$ cat config.mk
export PLATFORM = ihp-sg13g2
export DESIGN_NAME = imm_gen_stage
export DESIGN_NICKNAME = d
export VERILOG_FILES = /design/src/rtl/imm_gen_stage.sv
export SDC_FILE = /design/constraint.sdc
export NUM_CORES = 1
export LEC_CHECK = 0
export BUFFER_PORTS_ARGS = -buffer_cell sg13g2_buf_2
export CORE_ASPECT_RATIO = 1.4
export CORE_MARGIN = 30
export CORE_UTILIZATION = 59
export CTS_CLUSTER_DIAMETER = 120
export DETAILED_ROUTE_END_ITERATION = 10
export GPL_TIMING_DRIVEN = 0
export PLACE_DENSITY_LB_ADDON = 0.08
export SLEW_MARGIN = 20
export SYNTH_ARGS = -nofsm -noshare
export SYNTH_HDL_FRONTEND = slang
export SYNTH_SLANG_ARGS = --single-unit
$ cat constraint.sdc
create_clock -name clk -period 2.8 [get_ports clk]
set_input_delay 0.56 -clock clk [delete_from_list [all_inputs] [get_ports clk]]
set_output_delay 0.56 -clock clk [all_outputs]
set_load 0.01 [all_outputs]
$ cat src/rtl/imm_gen_stage.sv
// Immediate-generation pipeline stage.
// Decodes the MIPS opcode of each accepted instruction into extender control
// and a 32-bit operand, and buffers results in a 2-entry skid buffer so that
// in_ready comes straight from a flop. Supports a flush from the hazard unit.
module imm_gen_stage #(
    parameter int DEPTH = 2  // skid-buffer entries; only 2 is supported
) (
    input  logic        clk,
    input  logic        reset,
    input  logic        flush,
    input  logic        in_valid,
    output logic        in_ready,
    input  logic [31:0] in_instr,
    input  logic [31:0] in_pc4,
    output logic        out_valid,
    input  logic        out_ready,
    output logic [31:0] out_imm32,
    output logic        out_ext_op,
    output logic [2:0]  out_kind,
    output logic        out_illegal
);

    // Extender kinds as seen on out_kind.
    localparam logic [2:0] KIND_NONE   = 3'd0;
    localparam logic [2:0] KIND_SIGN   = 3'd1;
    localparam logic [2:0] KIND_ZERO   = 3'd2;
    localparam logic [2:0] KIND_UPPER  = 3'd3;
    localparam logic [2:0] KIND_BRANCH = 3'd4;
    localparam logic [2:0] KIND_JUMP   = 3'd5;

    // Occupancy states; the encoding equals the number of held entries.
    localparam logic [1:0] ST_EMPTY = 2'd0;
    localparam logic [1:0] ST_ONE   = 2'd1;
    localparam logic [1:0] ST_TWO   = 2'd2;

    typedef struct packed {
        logic [31:0] imm32;
        logic        ext_op;
        logic [2:0]  kind;
        logic        illegal;
    } entry_t;

    logic [1:0] r_state;
    logic       r_in_ready;
    entry_t     r_head;   // entry currently presented on out_*
    entry_t     r_tail;   // second entry, valid only in ST_TWO

    entry_t     w_dec;
    logic [5:0] w_op;
    logic [15:0] w_imm;
    logic       w_accept;
    logic       w_pop;
    logic [1:0] w_state_nxt;
    logic       w_load_head;
    logic       w_head_from_tail;
    logic       w_load_tail;

    assign w_op  = in_instr[31:26];
    assign w_imm = in_instr[15:0];

    // A flushed input is never accepted, even though the handshake completes.
    assign w_accept = in_valid & r_in_ready & ~flush;
    assign w_pop    = out_valid & out_ready;

    // Opcode decode and immediate formation for the incoming instruction.
    always_comb begin
        // NOTE: every signal written here gets a default first so that no
        // path through the case leaves it unassigned and infers a latch.
        w_dec = '0;
        unique case (w_op)
            6'h08, 6'h09, 6'h0A, 6'h0B, 6'h23, 6'h2B: begin
                w_dec.imm32  = {{16{w_imm[15]}}, w_imm};
                w_dec.ext_op = 1'b1;
                w_dec.kind   = KIND_SIGN;
            end
            6'h0C, 6'h0D, 6'h0E: begin
                w_dec.imm32 = {16'b0, w_imm};
                w_dec.kind  = KIND_ZERO;
            end
            6'h0F: begin
                w_dec.imm32 = {w_imm, 16'b0};
                w_dec.kind  = KIND_UPPER;
            end
            6'h04, 6'h05: begin
                // Branch target wraps modulo 2^32 by virtue of the 32-bit add.
                w_dec.imm32  = in_pc4 + {{14{w_imm[15]}}, w_imm, 2'b00};
                w_dec.ext_op = 1'b1;
                w_dec.kind   = KIND_BRANCH;
            end
            6'h02, 6'h03: begin
                w_dec.imm32 = {in_pc4[31:28], in_instr[25:0], 2'b00};
                w_dec.kind  = KIND_JUMP;
            end
            6'h00: begin
                w_dec.kind = KIND_NONE;
            end
            default: begin
                w_dec.illegal = 1'b1;
            end
        endcase
    end

    // Occupancy transitions and which entry register gets loaded.
    always_comb begin
        w_state_nxt      = r_state;
        w_load_head      = 1'b0;
        w_head_from_tail = 1'b0;
        w_load_tail      = 1'b0;
        if (flush) begin
            // A same-cycle pop has already completed; everything else is dropped.
            w_state_nxt = ST_EMPTY;
        end else begin
            case (r_state)
                ST_EMPTY: begin
                    if (w_accept) begin
                        w_state_nxt = ST_ONE;
                        w_load_head = 1'b1;
                    end
                end
                ST_ONE: begin
                    if (w_accept && w_pop) begin
                        w_load_head = 1'b1;
                    end else if (w_accept) begin
                        w_state_nxt = ST_TWO;
                        w_load_tail = 1'b1;
                    end else if (w_pop) begin
                        w_state_nxt = ST_EMPTY;
                    end
                end
                ST_TWO: begin
                    // in_ready is low here, so only a pop can happen.
                    if (w_pop) begin
                        w_state_nxt      = ST_ONE;
                        w_head_from_tail = 1'b1;
                    end
                end
                default: w_state_nxt = ST_EMPTY;
            endcase
        end
    end

    // State, registered in_ready and entry storage.
    always_ff @(posedge clk) begin
        if (reset) begin
            // NOTE: the two entry registers are reset too (they are tiny), so
            // out_* is never X after reset even though it is don't-care when
            // out_valid is low.
            r_state    <= ST_EMPTY;
            r_in_ready <= 1'b1;
            r_head     <= '0;
            r_tail     <= '0;
        end else begin
            // NOTE: sequential state uses non-blocking assignments so every
            // flop samples pre-edge values regardless of statement order.
            r_state    <= w_state_nxt;
            r_in_ready <= (w_state_nxt < 2'(DEPTH));
            if (w_load_head) begin
                r_head <= w_dec;
            end else if (w_head_from_tail) begin
                r_head <= r_tail;
            end
            if (w_load_tail) begin
                r_tail <= w_dec;
            end
        end
    end

    assign in_ready    = r_in_ready;
    assign out_valid   = (r_state != ST_EMPTY);
    assign out_imm32   = r_head.imm32;
    assign out_ext_op  = r_head.ext_op;
    assign out_kind    = r_head.kind;
    assign out_illegal = r_head.illegal;

endmodule

## Yosys cells after proc, flatten, opt, wreduce, memory -nomap -nowiden

Cells that the tools add are included.
W data, S select, Z words.

| word-level totals | value |
|---|---|
| bits of input ports | 69 |
| register bits | 77 |

| cells by class | value |
|---|---|
| reduce and logical (&&, ||, !) cells | 11 |
| $add $sub $neg | 1 |
| mux-type cells | 23 |
| $lt $le $gt $ge | 1 |
| bitwise operators | 4 |
| eq/ne operators | 16 |

Operators by type and width:

| operator | count |
|---|---|
| $pmux W32 S5 | 1 |
| $mux W37 | 2 |
| $eq A6 B4 Y1 const B | 8 |
| $add A32 B32 Y32 | 1 |
| $pmux W3 S5 | 1 |
| $reduce_or A15 Y1 | 1 |
| $eq A6 B2 Y1 const B | 2 |
| $eq A6 B3 Y1 const B | 2 |
| $eq A6 B6 Y1 const B | 2 |
| $mux W2 | 6 |
| $mux W1 | 11 |
| $reduce_or A8 Y1 | 1 |
| $logic_not A6 Y1 | 1 |
| $pmux W2 S3 | 1 |
| $reduce_or A6 Y1 | 1 |
| $reduce_bool A2 Y1 | 2 |
| $reduce_or A2 Y1 | 2 |
| $and A1 B1 Y1 | 3 |
| $reduce_or A3 Y1 | 1 |
| $eq A2 B1 Y1 const B | 1 |
| $eq A2 B2 Y1 const B | 1 |
| $logic_not A2 Y1 | 1 |
| $lt A2 B2 Y1 const B | 1 |
| $pmux W1 S2 | 1 |
| other kinds (2) | 2 |

## Depth between registers and ports, before layout

Gate-level depths: netlist of run 1.

| logic depth | value |
|---|---|
| depth in word-level cells | 8 |
| depth in mapped cells | 13 |

## Worst setup path after synthesis of run 1

No wires, ideal clock.

| timing path | value |
|---|---|
| kind | input-to-reg |
| start | in in_pc4[2] |
| end | reg r_tail[35] in the netlist's numbering |
| path slack | 0.719 ns |
| path buffers | 3 |
| data arrival time | 1.955 ns |
| stages on the path | 13 |
| library setup time | 0.126 ns |
| cells stage by stage | buf_4 > a21o_1 > a221oi_1 > or3_1 > buf_2 > a21o_1 > nand3b_1 > buf_4 > a22oi_1 > mux2_1 > a22oi_1 > nand2_1 > a21oi_1 |

| between the ends | value |
|---|---|
| longest elaborated chain between the ends | 2 |

Ends and longest elaborated chain:

| what | RTL line | RTL |
|---|---|---|
| start, declared | 14 | `input logic [31:0] in_pc4,` |
| $add A32 B32 Y32 | 86 | `w_dec.imm32 = in_pc4 + {{14{w_imm[15]}}, w_imm, 2'b00};` |
| $pmux W32 S5 | 70 | `unique case (w_op)` |
| end signal, assigned | 163 | `r_tail <= w_dec;` |
| end, declared | 46 | `entry_t r_tail;` |

Every way passes these cells.
A chain may end at the register's enable or synchronous reset.

## Final worst setup path of run 1

| timing path | value |
|---|---|
| start | in in_instr[28] |
| end | reg r_head (netlist bit out_imm32[19]) |

| between the ends | value |
|---|---|
| longest elaborated chain between the ends | 4 |
| elaborated cells on any way between the ends | 20 |

Ends and longest elaborated chain:

| what | RTL line | RTL |
|---|---|---|
| start, declared | 13 | `input logic [31:0] in_instr,` |
| $eq A6 B4 Y1 (tied with other cells) | 70 |  |
| $reduce_or A6 Y1 (tied with other cells) | 70 |  |
| $pmux W32 S5 (*) | 70 |  |
| $mux W37 (*) | 157 | `if (w_load_head) begin` |
| end signal, assigned | 158 | `r_head <= w_dec;` |
| end signal, assigned | 160 | `r_head <= r_tail;` |
| end, declared | 45 | `entry_t r_head;` |

Every way passes the cells marked *; elsewhere a longest branch is shown, timed or not.

==> results of run 1 <==
==> worst register-to-register path, stage delays in order (launching register included) <==
cell and delay (ns):
dfrbpq_1 0.20, nand2_1 0.07, or3_1 0.09, buf_1 0.09, buf_1 0.14, buf_1 0.27, buf_1 0.20, buf_1 0.23
mux2_1 0.22, nor2_1 0.06, nor3_1 0.05
==> flip-flops by register name, indices dropped and copies added, names as in the netlist <==
| name | count |
|---|---|
| out_ext_op | 1 |
| out_kind | 3 |
| r_tail | 37 |
| out_imm32 | 32 |
| in_ready | 1 |
| r_state | 2 |
| out_illegal | 1 |
==> Yosys cell counts (all sizes together) <==
master / number
a21o: 17
a21oi: 70
a221oi: 14
a22oi: 33
and2: 21
and3: 3
and4: 7
buf: 87
dfrbpq: 77
inv: 24
mux2: 41
nand2: 49
nand2b: 18
nand3: 20
nand3b: 8
nand4: 5
nor2: 107
nor2b: 11
nor3: 53
nor4: 19
o21ai: 74
or2: 5
or3: 7
or4: 2
tiehi: 1
xnor2: 24
xor2: 10
==> report_power, final <==
| part | switching, W | internal [W] |
|---|---|---|
| sequential | 0.0000124 | 0.00153 |
| clock | 0.000351 | 0.000856 |
| combinational | 0.000247 | 0.000172 |
| total | 0.000611 | 0.00256 |
==> kinds of logic after synthesis <==
| group | Yosys count |
|---|---|
| AO/OA/AOI/OAI | 208 |
| XOR/XNOR | 34 |
| buffers and inverters | 111 |
| flip-flops | 77 |
| multiplexers | 41 |
| other | 1 |
| AND/OR/NAND/NOR | 335 |
==> how the worst max path moves through the flow <==
stage / start / to / slack (ns) / depth (start not counted)
3_3_place_gp: in_pc4[6] / r_tail[35]$_SDFFE_PP0P_ / 0.37 / 12
2_1_floorplan: in_pc4[2] / r_tail[35]$_SDFFE_PP0P_ / 0.72 / 13
5_1_grt: in_instr[28] / r_tail[24]$_SDFFE_PP0P_ / 0.26 / 11
4_1_cts: in_instr[28] / r_tail[24]$_SDFFE_PP0P_ / 0.44 / 11
6_report: in_instr[28] / out_imm32[19]$_SDFFE_PP0P_ / 0.44 / 11
3_5_place_dp: in_instr[28] / r_tail[24]$_SDFFE_PP0P_ / 0.16 / 11
==> stage by stage <==
step | utilization | cells
detailed placement | 0.6940 | 1008
global placement | 0.6743 | 958
finish | 0.7357 | 1028
floorplan | - | 883
CTS | 0.7357 | 1028
global route | 0.7357 | 1028
==> layer usage <==
| layer | global-route usage | routed length (µm) | vias to the layer above |
|---|---|---|---|
| Metal2 | 0.2731 | 15460 | 3090 |
| Metal5 | 0 | 23 | - |
| Metal3 | 0.1462 | 12050 | 401 |
| Metal1 | - | - | 3258 |
| Metal4 | 0.01282 | 2819 | 6 |
==> area by class of cell <==
class                   instances  area (µm²)  area share
multi-input cells             618        6320      0.4677
flip-flops and latches         77        3772      0.2792
repair buffers                125        1043     0.07721
plain buffers                  87       921.7     0.06822
clock buffers                  17       749.3     0.05546
tie cells                      77       558.8     0.04136
inverters                      24       130.6    0.009668
clock inverters                 3       16.33    0.001209
==> results.txt, run 1 <==
Status: finished, violations left
Violated checks: fanout limit
Worst Hold Path Cells: 2
Wire per inst: 29.53 µm
Final setup viols: 0
Largest net degree at the start of global routing: 17
Worst-Skew Late Latency: 0.29 ns
Synthesized flop and latch total: 77
Total GRT Usage: 0.1038
Clock transition at path regs: 0.03 ns
Setup bufs post-CTS: 0
Share of the synthesized area in the top cell type: 0.3383
Setup tns final: 0 ns
Syn-to-layout area delta: 21.17%
Worst Hold Class: reg -> reg
Cells along the critical path: buf_1 -> nand2b_1 -> nor4_1 -> buf_1 -> buf_1 -> buf_2 -> buf_1 -> buf_8 -> buf_1 -> a21oi_1 -> a21oi_1
Residual DRC: 0
Mux share of post-synthesis cell area: 0.06688
Ys Warns: 1
Skew final: 0.004323 ns
R2R Setup Slk: 1.04 ns
Die footprint: 0.03923 mm²
Pins over their fanout limit: 1
Layout net count: 1096
DIE WIDTH: 176.2 µm
Fillcell total: 889
Num ports: 108
First-pass GRT wire length: 45370 µm
GR Overflow Total: 0
Static leakage: 381.8 nW
Post-Synthesis Cells: 807
CTS Buffer Depth: 2
Worst path most repeated cell: buf_1
# H-tree levels: 4
Worst slack, placed: 0.1646 ns
Tap Count: 0
Worst Reg-to-Reg Cells: 10
Initial antenna violation count: 0
Crit path DAT: 2.51 ns
CTS resizes: 0
HP Start: r_tail[33]$_SDFFE_PP0P_
Xor and xnor area share after synthesis: 0.04426
Setup ws final: 0.4444 ns
Antenna cells: 0
Critical Path RT: 2.96 ns
Commonest non-fill, non-tap cells in the layout: nor2_1 (106), buf_1 (99), buf_2 (93), dfrbpq_1 (77), tiehi (77)
Fin. Hold Viols: 0
Hold Buf Count CTS: 0
Register area share after synthesis: 0.3383
Iter 0 DRT Violations: 655
Worst Path Class, Setup: in -> reg
R2r startpoint: r_state[1]$_SDFF_PP0_
Largest family of logic cells by synthesized area: simple AND/OR/NAND/NOR gates
Hold Path End: r_tail[33]$_SDFFE_PP0P_
DP HPWL: 25210 µm
CTS tree: done
Critical Path Sink Type: flip-flop
Most area-hungry cell type in the Yosys netlist: dfrbpq_1
Dominant cells by area after synthesis: dfrbpq_1 (34%), nor2_1 (6.9%), mux2_1 (6.5%), o21ai_1 (6.0%), a21oi_1 (5.5%)
RSZ-0062 raised after global routing: no
Final period util: 0.8413
Pwr Density: 234.8 mW/mm²
Worst vdd ir: 0.005126 V
Max Fclk: 424.5 MHz
Fin crit period: 2.356 ns
Initial Utilization: 0.6072
Hold WS: 0.3048 ns
Die Ht: 222.7 µm
Root buf cell: buf_8
Startpoint Class: input port
Row count: 42
CTS sink cnt: 77
Num CTS Buffers: 17
Compound-Gate Fraction of Synth Area: 0.1883
Core area: 0.01837 mm²
Crit path max fanout: 8
Fraction of layout cells with a size suffix above 1: 0.1411
IO buf count: 75
Slowest stage delay, CP: 0.38 ns
Synth Area per Inst: 13.82 µm²
Max-cap viol count: 0
Gp weighted congestion: 0.5272
Max Slew Vio Count: 0
Slowest cell on the critical path: nor4_1
Most common cell after layout, fill and taps aside: nor2_1
Placed cell areas: 0.01275 mm²
Reg2Reg Capture Point: out_imm32[12]$_SDFFE_PP0P_
Via count: 6755
Synth unique cells: 40
Total Power: 0.003172 W
Worst Tran Pin Value: 0.4632 ns
Final ANT Viol Nets: 0
Number of global-route vias before repair: 6443
Crit path max-delay family: buffers and inverters
Design area: 0.01351 mm²
Detailed Route WL: 30360 µm
Detailed Routing Iterations Pass 1: 5
Critical path buffer and inverter count: 7
Simple-Gate Fraction of Synth Area: 0.2672
Vias per cell: 6.571
Worst rel slew slack: 0.8153
Synthesized area: 0.01115 mm²
Power figures use the tool's default switching activity.
==> run 2: changes to the inputs <==
==> constraint.sdc (replaced) <==
create_clock -name clk -period 2.2 [get_ports clk]
set_input_delay 0.44 -clock clk [delete_from_list [all_inputs] [get_ports clk]]
set_output_delay 0.44 -clock clk [all_outputs]
set_load 0.01 [all_outputs]
==> run 2 against run 1 <==
Effect of this change:
- the run still ends with fanout limit unresolved
- combinational power increased by 29%
- non-clock buffer count increased by 6
- clock power increased by 27%
- die area did not move
- critical endpoint is now r_tail[35]$_SDFFE_PP0P_
==> results.txt, run 2 (synthesis gave the netlist of run 1 again) <==
Status: finished, violations left
Violated checks: fanout limit
Initial antenna violation count: 0
Setup ws final: 0.1025 ns
Worst Tran Pin Value: 0.3161 ns
Max Fclk: 476.8 MHz
Crit path max fanout: 8
Die footprint: 0.03923 mm²
Layout net count: 1102
Worst vdd ir: 0.006542 V
First-pass GRT wire length: 45380 µm
Row count: 42
Die Ht: 222.7 µm
IO buf count: 75
Residual DRC: 0
DP HPWL: 25210 µm
Crit path DAT: 2.26 ns
Worst rel slew slack: 0.8739
Placed cells: 1008
Num ports: 108
Skew final: 0.004388 ns
Wire per inst: 29.46 µm
GR Util Metal2: 0.2731
CTS sink cnt: 77
DIE WIDTH: 176.2 µm
Total GRT Usage: 0.1038
Fin cells: 1034
Fin. Hold Viols: 0
Startpoint Class: input port
Tap Count: 0
Critical Path Sink Type: flip-flop
Final period util: 0.9534
Metal4 Resource Use GR: 0.01282
Grt Metal3 use: 0.1463
Gp weighted congestion: 0.5272
Fin crit period: 2.098 ns
Syn-to-layout area delta: 21.69%
Vias per cell: 6.582
Commonest non-fill, non-tap cells in the layout: nor2_1 (106), buf_1 (103), buf_2 (95), dfrbpq_1 (77), tiehi (77)
Worst slack, placed: -0.3154 ns
Pins over their fanout limit: 1
Number of global-route vias before repair: 6443
Most common cell after layout, fill and taps aside: nor2_1
Iter 0 DRT Violations: 733
Clock transition at path regs: 0.03 ns
Pwr Density: 298.0 mW/mm²
GR peak layer: Metal2
Worst Hold Class: in -> reg
Max-cap viol count: 0
GR Overflow Total: 0
Detailed Routing Iterations Pass 1: 5
Static leakage: 378.0 nW
CTS Buffer Depth: 2
Num CTS Buffers: 17
Via count: 6806
CTS tree: done
Final setup viols: 0
Detailed Route WL: 30460 µm
Root buf cell: buf_8
Initial Utilization: 0.6072
# H-tree levels: 4
Antenna cells: 0
Max reg flops: 37
Largest Register: r_tail
Max Slew Vio Count: 0
Critical Path RT: 2.36 ns
Core area: 0.01837 mm²
Worst Path Class, Setup: in -> reg
Fraction of layout cells with a size suffix above 1: 0.1431
Final ANT Viol Nets: 0
Worst-Skew Late Latency: 0.29 ns
Largest net degree at the start of global routing: 17
Hold WS: 0.3003 ns
==> run 2: critical path: stages <==
cell	delay [ns]
buf_4	0.06
buf_2	0.11
a21o_1	0.13
a221oi_1	0.20
or3_1	0.14
buf_2	0.10
a21o_1	0.14
nand3b_1	0.09
buf_4	0.11
a22oi_1	0.19
mux2_1	0.21
a22oi_1	0.16
nand2_1	0.09
a21oi_1	0.08
==> run 2: layout make-up <==
cell class	count	area [µm²]
Multi-Input combinational cell	618	6330
Fill cell	890	4795
Sequential cell	77	3772
Timing Repair Buffer	131	1090
Buffer	87	921.7
Clock buffer	17	749.3
Tie cell	77	558.8
Inverter	24	130.6
Clock inverter	3	16.33
==> run 2: per-stage QoR <==
step	total power [W]	cell area (µm²)	TNS, ns	utilization
after global placement	0.002469	12380	-0.1717	0.6743
after detailed placement	0.002502	12750	-6.742	0.6940
after global routing	0.004166	13570	-0.02791	0.7389
after floorplan	0.002325	11700	0	-
after CTS	0.004041	13520	0	0.7363
final	0.004044	13570	0	0.7389
==> run 2: report_power, final <==
group	switching (W)	total, W	internal, W
clock	0.000449	0.00154	0.00109
sequential	0.0000159	0.00197	0.00195
combinational	0.000316	0.000539	0.000222
total	0.000781	0.00404	0.00326
==> run 2: final timing paths <==
path | slack (ns) | end | cells past startpoint | from
worst max-delay path | 0.10 | r_tail[35]$_SDFFE_PP0P_ | 14 | in_instr[0]
worst min-delay path | 0.30 | r_state[0]$_SDFFE_PP0P_ | 2 | flush
worst max register to register | 0.44 | out_imm32[12]$_SDFFE_PP0P_ | 10 | r_state[1]$_SDFF_PP0_
worst min register to register | 0.30 | r_tail[35]$_SDFFE_PP0P_ | 2 | r_tail[35]$_SDFFE_PP0P_
==> run 2: timing repair <==
| action | 4_1_cts | 5_1_grt |
|---|---|---|
| setup endpoints to repair | 2 | 8 |
| gates resized for setup | 1 | 1 |
| endpoints found under the hold margin | 0 | 0 |
| pin swaps | 0 | 5 |
| setup buffers | 0 | 6 |
| hold buffers | 0 | 0 |
==> run 2: layer usage <==
metal	routed length [µm]	part of all wire
Metal5	25	0.00082
Metal4	3255	0.11
Metal3	12150	0.40
Metal2	15030	0.49
